`src/rtl/ram_arbiter.sv`:
```
// Two-port (CPU / DMA) round-robin arbiter for a nibble-wide asynchronous RAM.
// Every RAM-facing output is a flop, so the strobes are glitch-free.
module ram_arbiter #(
  parameter int STRB_CYCLES = 1
) (
  input  logic       clk,
  input  logic       nReset,
  input  logic       c_req,
  input  logic       c_we,
  input  logic [7:0] c_addr,
  input  logic [3:0] c_wdata,
  output logic       c_ack,
  output logic [3:0] c_rdata,
  input  logic       d_req,
  input  logic       d_we,
  input  logic [7:0] d_addr,
  input  logic [3:0] d_wdata,
  output logic       d_ack,
  output logic [3:0] d_rdata,
  output logic [7:0] address_bus,
  output logic [3:0] ram_dout,
  output logic       ram_doe,
  input  logic [3:0] ram_din,
  output logic       nRAM_RD,
  output logic       nRAM_WR,
  output logic       busy,
  output logic       grant_d
);

  typedef enum logic [1:0] {IDLE, SETUP, STROBE, DONE} state_t;

  localparam logic [3:0] CNT_LAST = 4'(STRB_CYCLES - 1);

  state_t     state_q, state_d;
  logic [3:0] cnt_q, cnt_d;
  logic       we_q, we_d;
  logic       gnt_q, gnt_d;
  logic       last_dma_q, last_dma_d;
  logic [7:0] addr_q, addr_d;
  logic [3:0] wdata_q, wdata_d;
  logic       doe_q, doe_d;
  logic       nrd_q, nrd_d;
  logic       nwr_q, nwr_d;
  logic [3:0] c_rdata_q, c_rdata_d;
  logic [3:0] d_rdata_q, d_rdata_d;
  logic       c_ack_q, c_ack_d;
  logic       d_ack_q, d_ack_d;
  logic       pick_dma;

  always_comb begin
    state_d    = state_q;
    cnt_d      = cnt_q;
    we_d       = we_q;
    gnt_d      = gnt_q;
    last_dma_d = last_dma_q;
    addr_d     = addr_q;
    wdata_d    = wdata_q;
    doe_d      = doe_q;
    nrd_d      = nrd_q;
    nwr_d      = nwr_q;
    c_rdata_d  = c_rdata_q;
    d_rdata_d  = d_rdata_q;
    c_ack_d    = 1'b0;
    d_ack_d    = 1'b0;
    // DMA wins only when alone or when the CPU was served last
    pick_dma   = d_req & (~c_req | ~last_dma_q);

    case (state_q)
      IDLE: begin
        if (c_req | d_req) begin
          state_d    = SETUP;
          gnt_d      = pick_dma;
          last_dma_d = pick_dma;
          we_d       = pick_dma ? d_we : c_we;
          addr_d     = pick_dma ? d_addr : c_addr;
          wdata_d    = we_d ? (pick_dma ? d_wdata : c_wdata) : 4'h0;
          doe_d      = we_d;
        end
      end
      SETUP: begin
        state_d = STROBE;
        cnt_d   = 4'h0;
        nrd_d   = we_q;
        nwr_d   = ~we_q;
      end
      STROBE: begin
        if (cnt_q == CNT_LAST) begin
          state_d = DONE;
          cnt_d   = 4'h0;
          nrd_d   = 1'b1;
          nwr_d   = 1'b1;
          if (gnt_q) d_ack_d = 1'b1;
          else       c_ack_d = 1'b1;
          if (!we_q) begin
            if (gnt_q) d_rdata_d = ram_din;
            else       c_rdata_d = ram_din;
          end
        end else begin
          cnt_d = cnt_q + 4'h1;
        end
      end
      DONE: begin
        state_d = IDLE;
        gnt_d   = 1'b0;
        we_d    = 1'b0;
        addr_d  = 8'h00;
        wdata_d = 4'h0;
        doe_d   = 1'b0;
      end
      default: state_d = IDLE;
    endcase
  end

  always_ff @(posedge clk or negedge nReset) begin
    if (!nReset) begin
      state_q    <= IDLE;
      cnt_q      <= 4'h0;
      we_q       <= 1'b0;
      gnt_q      <= 1'b0;
      last_dma_q <= 1'b1;
      addr_q     <= 8'h00;
      wdata_q    <= 4'h0;
      doe_q      <= 1'b0;
      nrd_q      <= 1'b1;
      nwr_q      <= 1'b1;
      c_rdata_q  <= 4'h0;
      d_rdata_q  <= 4'h0;
      c_ack_q    <= 1'b0;
      d_ack_q    <= 1'b0;
    end else begin
      state_q    <= state_d;
      cnt_q      <= cnt_d;
      we_q       <= we_d;
      gnt_q      <= gnt_d;
      last_dma_q <= last_dma_d;
      addr_q     <= addr_d;
      wdata_q    <= wdata_d;
      doe_q      <= doe_d;
      nrd_q      <= nrd_d;
      nwr_q      <= nwr_d;
      c_rdata_q  <= c_rdata_d;
      d_rdata_q  <= d_rdata_d;
      c_ack_q    <= c_ack_d;
      d_ack_q    <= d_ack_d;
    end
  end

  assign c_ack       = c_ack_q;
  assign d_ack       = d_ack_q;
  assign c_rdata     = c_rdata_q;
  assign d_rdata     = d_rdata_q;
  assign address_bus = addr_q;
  assign ram_dout    = wdata_q;
  assign ram_doe     = doe_q;
  assign nRAM_RD     = nrd_q;
  assign nRAM_WR     = nwr_q;
  assign busy        = (state_q != IDLE);
  assign grant_d     = gnt_q;

endmodule

```
`config.mk`:
```
export PLATFORM = ihp-sg13g2
export DESIGN_NAME = ram_arbiter
export DESIGN_NICKNAME = d
export VERILOG_FILES = /design/src/rtl/ram_arbiter.sv
export SDC_FILE = /design/constraint.sdc
export NUM_CORES = 1
export LEC_CHECK = 0
export ABC_CLOCK_PERIOD_IN_PS = 1190
export BUFFER_PORTS_ARGS = -buffer_cell sg13g2_buf_2
export CAP_MARGIN = 20
export CORE_ASPECT_RATIO = 1.1
export CORE_UTILIZATION = 35
export CTS_CLUSTER_SIZE = 6
export DETAILED_ROUTE_END_ITERATION = 8
export HOLD_SLACK_MARGIN = 0.12
export SLEW_MARGIN = 5
export SYNTH_ARGS = -nofsm -noshare
export SYNTH_HDL_FRONTEND = slang
export SYNTH_SLANG_ARGS = --single-unit
```
`constraint.sdc`:
```
create_clock -name clk -period 1.19 [get_ports clk]
set_input_delay 0.119 -clock clk [delete_from_list [all_inputs] [get_ports clk]]
set_output_delay 0.119 -clock clk [all_outputs]
set_load 0.05 [all_outputs]
```
Word level (Yosys, flattened, before mapping):

Cells that the tools add are included.

* bitwise gates (word level): 7
* reductions and logical operators: 11
* add/sub/neg operators: 1
* eq/ne operators: 5
* multiplexer cells: 26

Operators with widths (count)
* $mux W4: 4
* $mux W8: 2
* $pmux W4 S2: 2
* $pmux W8 S2: 1
* $mux W1: 10
* $pmux W1 S2: 4
* $pmux W2 S4: 1
* $reduce_and A2 Y1: 4
* $reduce_and A4 Y1: 2
* $reduce_bool A2 Y1: 3
* $add A4 B1 Y4 const B: 1
* $eq A2 B2 Y1 const B: 2
* $logic_not A4 Y1: 1
* $mux W2: 2
* $ne A2 B2 Y1 const B: 2
* $not A1 Y1: 4
* $eq A2 B1 Y1 const B: 1
* $logic_not A2 Y1: 1
* $or A1 B1 Y1: 2
* $and A1 B1 Y1: 1

* output and inout bits: 27
* flip-flop bits (word level): 33
* word-level logic and storage cells: 63
* bits of input ports: 34

Logic depth before layout (Yosys ltp):

Gate-level depths: netlist of run 1.

* depth in word-level cells: 7
* gate-level depth with buffers: 7
* mapped depth without buffers: 4

Worst setup path before layout of run 1:

No wires, ideal clock.

* path kind: register to register
* start point: register cnt_q[1]
* end point: register c_rdata_q[0] (netlist: c_rdata[0])
* buffers on the path: 0
* slack: 0.147 ns
* data arrival time: 0.922 ns
* clock period less this slack: 1.043 ns
* cell stages (with the launch flop): 5
* library setup time: 0.121 ns
* required time: 1.069 ns
* cells stage by stage: dfrbpq_1 -> nor3_2 -> nand3_1 -> nand3b_1 -> mux2_1

* word-level cells in the longest chain between the ends: 2

RTL lines
* start, declared: RTL line 35 `logic [3:0] cnt_q, cnt_d;`
* start signal, assigned: RTL line 132 `cnt_q <= cnt_d;`
* $logic_not A4 Y1: RTL line 87 `if (cnt_q == CNT_LAST) begin`
* $reduce_and A4 Y1 (no line)
* end signal, assigned: RTL line 141 `c_rdata_q <= c_rdata_d;`
* end, declared: RTL line 44 `logic [3:0] c_rdata_q, c_rdata_d;`

Every way passes these cells.
A chain may end at the register's enable or synchronous reset.

Worst setup path after layout of run 1:

* start point: input c_req
* end point: register gnt_q (netlist: grant_d)

* word-level cells in the longest chain between the ends: 5
* elaborated cells between the ends (all ways): 8
* those cells by class: 1 x eq/ne; 2 x mux; 4 x bitwise; 1 x reduce/logical

RTL lines
* start, declared: RTL line 8 `input logic c_req,`
* $not A1 Y1: RTL line 66 `pick_dma = d_req & (~c_req | ~last_dma_q);`
* $or A1 B1 Y1: RTL line 66
* $and A1 B1 Y1: RTL line 66
* $mux W1: RTL line 70 `if (c_req | d_req) begin`
* $pmux W1 S2: RTL line 68 `case (state_q)`
* end signal, assigned: RTL line 134 `gnt_q <= gnt_d;`
* end, declared: RTL line 37 `logic gnt_q, gnt_d;`

Parallel ways exist; a longest one is shown, timed or not. The select of a mux whose other input is x is not followed.

==> run summary, run 1 <==
Mux cell area share after synthesis: 0.0530
Largest net degree at the start of global routing: 9
Crit Path Max Fanout: 6
RSZ-0062 raised after global routing: false
Tap cell count: 0
Worst slew pin tran: 0.239 ns
Clock sinks: 33
PostCTS Resize Cnt: 0
Rel. slew slack: 0.905
Final worst slack: 0.116 ns
H-Tree Depth: 3
Skew final: 0.00429 ns
Crit-path cells: dlygate4sd3_1, buf_2, o21ai_1, buf_1, buf_2, nand3_1, o21ai_1
CP arrival: 1.16 ns
Area fraction in compound gates after synthesis: 0.118
Pins over their fanout limit: 0
CP startpoint kind: input pin
Vias per inst: 5.67
Max_cap viols: 0
Worst-skew pair later-pin latency: 0.22 ns
# DRC: 0
CP Class: input pin to register
PwrDens: 1240 nW/um^2
Fraction of layout cells with a size suffix above 1: 0.272
Overflow left after global routing: 0
Root Driver: buf_4
Min Tclk post-route: 1.07 ns
Area growth syn-to-layout: 45.7%
Routed len/inst: 24.3 um
Mapped Nets: 186
Simple-Gate Fraction of Synth Area: 0.197
Hold Buf Count CTS: 28
Num ports: 61
Crit share post-route: 0.903
CTS tree: built
Worst Path Buf+Inv: 4
CP endpoint kind: register
Final hold vios: 0
XOR/XNOR Fraction of Synth Area: 0.00530
First-pass GRT wire length: 10.0 mm
Pins over their slew limit: 0
DR iter-0 viols: 65
Initial cell density of the core: 0.360
Max VDD drop: 8.31 mV
CTS buffer count: 9
Mapped Cells: 152
DP Area: 3370 um^2
Hold Path Class: input pin to asynchronous set/reset pin
Status: complete, no violations
GR Util All Layers: 0.0606
Synth warn: 1
Die ar.: 15300 um^2
Synth cell types: 21
Avg Cell Area, Syn: 18.0 um^2
Gpl congestion: 0.576
Core area: 7620 um^2
Slowest CP cell: dlygate4sd3_1
Post-detail-place hpwl: 4.69 mm
Worst Path Required: 1.28 ns
Seq cells post-synth: 33
Num rows: 24
Highest Clock Rate: 0.931 GHz
Via count: 1520
PortBufs: 60
Leakage power: 257 nW
TNS Setup: 0 ns
Most frequent cells in the layout: buf_2, dfrbpq_1, nand2_1
Design Area, Final: 3990 um^2
Vias in the first global route: 1591
Worst hold slack: 0.135 ns
Post-CTS Setup Inserts: 0
Total Wirelength: 6.50 mm
Chip width: 119 um
Post-DRT Antenna Nets: 0
DR pass1 iterations: 4
ANT cells: 0
Synthesized area: 2740 um^2
Most common cell after layout, fill and taps aside: buf_2
Largest family of logic cells by synthesized area: simple AND/OR/NAND/NOR gates
Die H: 128 um
Final setup violation count: 0
Dpl ws: 0.133 ns
Post-synthesis sequential area ratio: 0.590
Initial antenna violation count: 0
Clk slew on worst S/H paths: 0.04 ns
Crit-path max cell delay: 0.36 ns
# nets final: 297
Worst path top cell family by delay: buffers and inverters
Clk buf depth: 2
[per-stage QoR]
| stage | instances | util | power, mW |
|---|---|---|---|
| after floorplan | 152 | - | 3.76 |
| final | 268 | 0.524 | 4.97 |
| after global routing | 268 | 0.524 | 5.24 |
| after CTS | 268 | 0.524 | 5.01 |
| after detailed placement | 224 | 0.442 | 4.39 |
| after global placement | 224 | 0.442 | 4.35 |
[report_power, final]
part	total, mW	switching [mW]	internal [mW]
Combinational	1.99	1.30	0.690
Sequential	2.42	0.207	2.22
Clock	0.555	0.261	0.294
[area by class of cell]
| cell class | instances | area (um^2) |
|---|---|---|
| fill | 421 | 3630 |
| sequential | 33 | 1620 |
| timing repair buffer | 107 | 1140 |
| multi-input combinational | 104 | 1020 |
| clock buffer | 9 | 131 |
| inverter | 8 | 43.5 |
| clock inverter | 7 | 38.1 |
[logic make-up after synthesis]
| family | after synthesis |
|---|---|
| simple gates | 62 |
| buf+inv | 15 |
| compound gates | 33 |
| flops | 33 |
| xor+xnor | 1 |
| mux | 8 |
[final timing paths]
| path | start | to | slack (ns) | cells after the start |
|---|---|---|---|---|
| worst max-delay path | c_req | grant_d$_DFFE_PN0P_ | 0.12 | 7 |
| worst min-delay path | nReset | ram_doe$_DFFE_PN0P_ | 0.14 | 1 |
| max in group asynchronous | nReset | cnt_q[2]$_DFFE_PN0P_ | 0.74 | 2 |
| worst max register to register | cnt_q[1]$_DFFE_PN0P_ | c_rdata[3]$_DFFE_PN0P_ | 0.12 | 4 |
| min in group clk | c_wdata[2] | ram_dout[2]$_DFFE_PN0P_ | 0.14 | 3 |
| worst min register to register | nRAM_RD$_DFFE_PN1P_ | nRAM_RD$_DFFE_PN1P_ | 0.29 | 2 |
[per-layer routing]
layer,GRT usage,up-vias,wire length (um)
Metal5,0,-,0
Metal4,0.00158,0,164
Metal3,0.0984,36,2960
Metal2,0.149,697,3370
Metal1,-,787,-
[state kept, by name, summed over array words and instances, names as in the netlist, 2 cells and up]
name / cells
d_rdata: 4
address_bus: 8
c_rdata: 4
state_q: 2
ram_dout: 4
cnt_q: 4
[synth_stat cells]
master / number / share of area
a21oi_1: 11 / 0.036
a22oi_1: 14 / 0.055
and2_1: 2 / 0.0066
and4_1: 2 / 0.011
buf_1: 6 / 0.016
buf_4: 1 / 0.0053
dfrbpq_1: 33 / 0.59
inv_1: 8 / 0.016
mux2_1: 8 / 0.053
nand2_1: 30 / 0.079
nand2b_1: 2 / 0.0066
nand3_1: 11 / 0.036
nand3b_1: 2 / 0.0093
nor2_1: 5 / 0.013
nor2b_1: 3 / 0.0099
nor3_1: 1 / 0.0033
nor3_2: 2 / 0.012
nor4_1: 1 / 0.0040
o21ai_1: 8 / 0.026
or3_2: 1 / 0.0053
xor2_1: 1 / 0.0053
(Power assumes the default switching activity.)
==> run 2: changes to the inputs <==
- BUFFER_PORTS_ARGS: -buffer_cell sg13g2_buf_2 -> not set
- CORE_MARGIN: not set -> 22
- DONT_BUFFER_PORTS: not set -> 1
==> run 2 against run 1 <==
The flow now finishes with violations (max-fanout violations). Global-route usage decreased by 0.84 points. Via count decreased by 13%. Worst hold slack improved by 0.058 ns. Non-clock buffer count decreased by 62. Routed wire length decreased by 1.9%. Critical path depth decreased by 3. Combinational power decreased by 45%. Register-to-register slack improved by 0.02 ns. Design area decreased by 12%. Critical path type is now register to register. Highest routed layer unchanged.
==> run summary, run 2 (same netlist as run 1, synthesis figures left out) <==
Overflow left after global routing: 0
Via count: 1315
PwrDens: 1340 nW/um^2
Core area: 7620 um^2
CP endpoint kind: register
Worst slew pin tran: 0.281 ns
Chip width: 128 um
Initial antenna violation count: 0
Hold Path Class: input pin to register
Max_cap viols: 0
Leakage power: 286 nW
Crit-path cells: nor2_2, nand3_1, nor2b_1, dlygate4sd3_1
Worst Path Required: 1.29 ns
Post-detail-place hpwl: 4.53 mm
Root Driver: buf_4
Num rows: 24
Failing checks: max-fanout violations
DP Area: 2770 um^2
Clk slew on worst S/H paths: 0.04 ns
Status: complete, but fails checks
First-pass GRT wire length: 9.67 mm
CP Class: register to register
Final setup violation count: 0
Most frequent cells in the layout: dfrbpq_1, dlygate4sd3_1, nand2_1
Vias in the first global route: 1324
CP arrival: 1.15 ns
DR pass1 iterations: 4
Initial cell density of the core: 0.360
RSZ-0062 raised after global routing: false
Pins over their slew limit: 0
Die H: 137 um
Final hold vios: 0
Min Tclk post-route: 1.06 ns
Max VDD drop: 19.5 mV
Worst-skew pair later-pin latency: 0.22 ns
Gpl congestion: 0.593
H-Tree Depth: 3
Routed len/inst: 31.0 um
Highest Clock Rate: 0.946 GHz
Vias per inst: 6.38
Worst Path Buf+Inv: 1
# DRC: 0
Design Area, Final: 3510 um^2
TNS Setup: 0 ns
CTS buffer count: 9
Tap cell count: 0
Fraction of layout cells with a size suffix above 1: 0.0728
Post-DRT Antenna Nets: 0
Worst path top cell family by delay: buffers and inverters
Clk buf depth: 2
Largest net degree at the start of global routing: 34
Total Wirelength: 6.38 mm
CTS tree: built
PortBufs: 0
Clock sinks: 33
Pins over their fanout limit: 1
Max FFs per register: 8
Num ports: 61
Slowest CP cell: dlygate4sd3_1
Crit-path max cell delay: 0.37 ns
Most common cell after layout, fill and taps aside: dfrbpq_1
Crit share post-route: 0.888
GR Util All Layers: 0.0522
Skew final: 0.00528 ns
Die ar.: 17600 um^2
Rel. slew slack: 0.888
Crit Path Max Fanout: 6
DR iter-0 viols: 113
CP startpoint kind: register
Area growth syn-to-layout: 28.1%
# nets final: 235
ANT cells: 0
==> run 2: worst paths after layout <==
check | cells past startpoint | slack (ns) | end | startpoint
max | 4 | 0.13 | last_dma_q$_DFFE_PN1P_ | state_q[0]$_DFFE_PN0P_
min | 3 | 0.19 | ram_dout[1]$_DFFE_PN0P_ | d_req
max reg2reg | 4 | 0.13 | last_dma_q$_DFFE_PN1P_ | state_q[0]$_DFFE_PN0P_
min reg2reg | 2 | 0.29 | nRAM_WR$_DFFE_PN1P_ | nRAM_WR$_DFFE_PN1P_
max in group asynchronous | 2 | 0.60 | nRAM_RD$_DFFE_PN1P_ | nReset
min in group asynchronous | 2 | 0.56 | state_q[0]$_DFFE_PN0P_ | nReset
==> run 2: worst register-to-register path, stage by stage (launching register included) <==
cell and delay (ns):
dfrbpq_1 0.22, nor2_2 0.16, nand3_1 0.11, nor2b_1 0.08, dlygate4sd3_1 0.37
==> run 2: stage by stage <==
step / power (mW) / hold slack [ns] / worst slack (ns) / instances / util
6_report: 4.71 / 0.193 / 0.133 / 206 / 0.461
5_1_grt: 4.94 / 0.189 / 0.0782 / 206 / 0.461
4_1_cts: 4.72 / 0.000396 / 0.0544 / 204 / 0.452
3_5_place_dp: 4.06 / 0.229 / 0.157 / 157 / 0.364
3_3_place_gp: 4.02 / 0.227 / 0.188 / 157 / 0.364
2_1_floorplan: 3.76 / 0.216 / 0.147 / 152 / -
==> run 2: area by class of cell <==
type | count | area (um^2)
Clock buffer | 9 | 131
Clock inverter | 7 | 38.1
Fill cell | 419 | 4110
Inverter | 8 | 43.5
Multi-Input combinational cell | 104 | 1030
Sequential cell | 33 | 1620
Timing Repair Buffer | 45 | 657
==> run 2: timing repair <==
action	CTS	global route
hold endpoints to repair	55	33
setup endpoints to repair	0	1
hold buffers	31	2
resized for setup	0	1
setup buffers	0	0
==> run 2: metal layers <==
layer   global-route usage  up-vias  wire (um)
Metal5                   0        -          0
Metal4             0.00286        0        368
Metal3              0.0834       47       2830
Metal2               0.127      603       3180
Metal1                   -      665          -
==> run 2: power by group <==
| group | switching [mW] | internal (mW) | total (mW) |
|---|---|---|---|
| combinational | 0.623 | 0.475 | 1.10 |
| clock | 0.267 | 0.294 | 0.561 |
| sequential | 0.835 | 2.22 | 3.05 |
| total | 1.72 | 2.99 | 4.71 |
==> run 3: changes to the inputs <==
- ABC_CLOCK_PERIOD_IN_PS: 1190 -> 900
- CTS_CLUSTER_SIZE: 6 -> not set
- clock period: 1.19 -> 0.9 ns (I/O delays scaled with it)
==> run 3 against run 2 <==
The flow finishes with violations (max-fanout violations, negative setup slack). Fmax up 10%. Sequential share of layout area down 3.6 points. Final cell count up 17%. Clock power up 32%. Routed wire length grew 7.2%. Register-to-register slack got worse by 0.19 ns. Total power up 43%. Via count grew 12%. Global-route usage increased by 0.39 points. Critical endpoint is now d_rdata[0]$_DFFE_PN0P_. Largest cell class unchanged. Largest power group unchanged.
==> run summary, run 3 (same netlist as run 1, synthesis figures left out) <==
Skew final: 0.00442 ns
Status: complete, but fails checks
Vias in the first global route: 1483
Initial antenna violation count: 0
Final hold vios: 0
R2r endpoint: d_rdata[0]$_DFFE_PN0P_
Worst slew pin tran: 0.258 ns
Final worst slack: -0.0603 ns
CP Class: register to register
Fillers: 415
Rel. slew slack: 0.897
Hold Path Cell Cnt: 1
PortBufs: 0
# nets final: 270
Gpl congestion: 0.588
Most frequent cells in the layout: buf_1, dlygate4sd3_1, nand2_1, dfrbpq_1
Root Driver: buf_4
Area growth syn-to-layout: 39.8%
Die ar.: 17600 um^2
DP Area: 3050 um^2
Total Wirelength: 6.83 mm
Via count: 1470
R2R Path Start: cnt_q[1]$_DFFE_PN0P_
Worst Hold Path EP: c_rdata[0]$_DFFE_PN0P_
Most common cell after layout, fill and taps aside: buf_1
Die H: 137 um
Routed len/inst: 28.4 um
Worst-skew pair later-pin latency: 0.22 ns
GR Util All Layers: 0.0561
R2R depth: 4
CP endpoint kind: register
Max FFs per register: 8
Clk slew on worst S/H paths: 0.04 ns
Final setup violation count: 8
CP startpoint kind: register
Highest Clock Rate: 1.04 GHz
TNS Setup: -0.310 ns
CTS buffer count: 9
Vias per inst: 6.10
CTS tree: built
First-pass GRT wire length: 10.5 mm
Worst Path Required: 1.00 ns
Hold Path Class: input pin to register
Max_cap viols: 0
Chip width: 128 um
Crit Path Max Fanout: 4
Clock sinks: 33
Leakage power: 267 nW
Worst hold slack: 0.0116 ns
Design Area, Final: 3830 um^2
DR iter-0 viols: 82
# DRC: 0
Fraction of layout cells with a size suffix above 1: 0.133
Wire length on Metal4: 303 um
Post-DRT Antenna Nets: 0
H-Tree Depth: 3
Pins over their slew limit: 0
Highest routed layer: Metal4
Min-Delay Startpoint: ram_din[0]
Failing checks: max-fanout violations, negative setup slack
Num rows: 24
Pwr Total: 6.72 mW
Crit share post-route: 1.07
Routed length on Metal3: 2.90 mm
Clk buf depth: 2
Reg2reg setup slack: -0.06 ns
Overflow left after global routing: 0
RSZ-0062 raised after global routing: true
Tap cell count: 0
Wire length on Metal2: 3.63 mm
Pins over their fanout limit: 1
DR pass1 iterations: 4
Num ports: 61
ANT cells: 0
Core area: 7620 um^2
Largest net degree at the start of global routing: 34
Post-layout util: 0.503
Post-detail-place hpwl: 4.85 mm
Min Tclk post-route: 0.960 ns
PwrDens: 1750 nW/um^2
CP arrival: 1.06 ns
Initial cell density of the core: 0.360
Max VDD drop: 20.1 mV
[run 3: worst max-delay path by stage]
stage                          from                endpoint  slack (ns)
2_1_floorplan  cnt_q[1]$_DFFE_PN0P_  c_rdata[0]$_DFFE_PN0P_       -0.12
3_3_place_gp   cnt_q[1]$_DFFE_PN0P_  d_rdata[1]$_DFFE_PN0P_       -0.02
3_5_place_dp   cnt_q[3]$_DFFE_PN0P_  d_rdata[0]$_DFFE_PN0P_       -0.07
4_1_cts        cnt_q[1]$_DFFE_PN0P_  d_rdata[0]$_DFFE_PN0P_       -0.06
5_1_grt        cnt_q[1]$_DFFE_PN0P_  d_rdata[0]$_DFFE_PN0P_       -0.09
6_report       cnt_q[1]$_DFFE_PN0P_  d_rdata[0]$_DFFE_PN0P_       -0.06
[run 3: final cells by class]
| cell class | instances | area [um^2] | area share |
|---|---|---|---|
| sequential | 33 | 1620 | 0.424 |
| clock inverter | 7 | 38.1 | 0.00994 |
| multi-input combinational | 104 | 1030 | 0.269 |
| inverter | 8 | 45.4 | 0.0118 |
| timing repair buffer | 80 | 962 | 0.251 |
| clock buffer | 9 | 131 | 0.0341 |
[run 3: metrics by stage]
| stage | worst slack [ns] | cells |
|---|---|---|
| 3_5_place_dp | -0.0674 | 190 |
| 5_1_grt | -0.0936 | 241 |
| 2_1_floorplan | -0.121 | 152 |
| 3_3_place_gp | -0.0161 | 190 |
| 4_1_cts | -0.0613 | 235 |
| 6_report | -0.0603 | 241 |
[run 3: what timing repair did]
item	CTS	global route
resized for setup	4	11
hold endpoints to repair	55	35
setup buffers	0	4
endpoints found under the setup margin	10	25
hold buffers	29	2
pin swaps	0	1
[run 3: where the power goes]
| group | internal, mW | total [mW] | switching (mW) |
|---|---|---|---|
| Combinational | 0.957 | 2.76 | 1.80 |
| Clock | 0.389 | 0.739 | 0.349 |
| Sequential | 2.94 | 3.22 | 0.281 |
| Total | 4.29 | 6.72 | 2.43 |
[run 3: worst max-delay path, stage by stage, from the launching register on]
cell	delay, ns
dfrbpq_2	0.19
nor3_2	0.12
nand3_1	0.14
nor3_2	0.19
mux2_1	0.21
[run 3: layer usage]
layer / global-route usage / vias to the layer above
Metal5: 0 / -
Metal4: 0.00312 / 0
Metal3: 0.0884 / 52
Metal2: 0.138 / 691
Metal1: - / 727
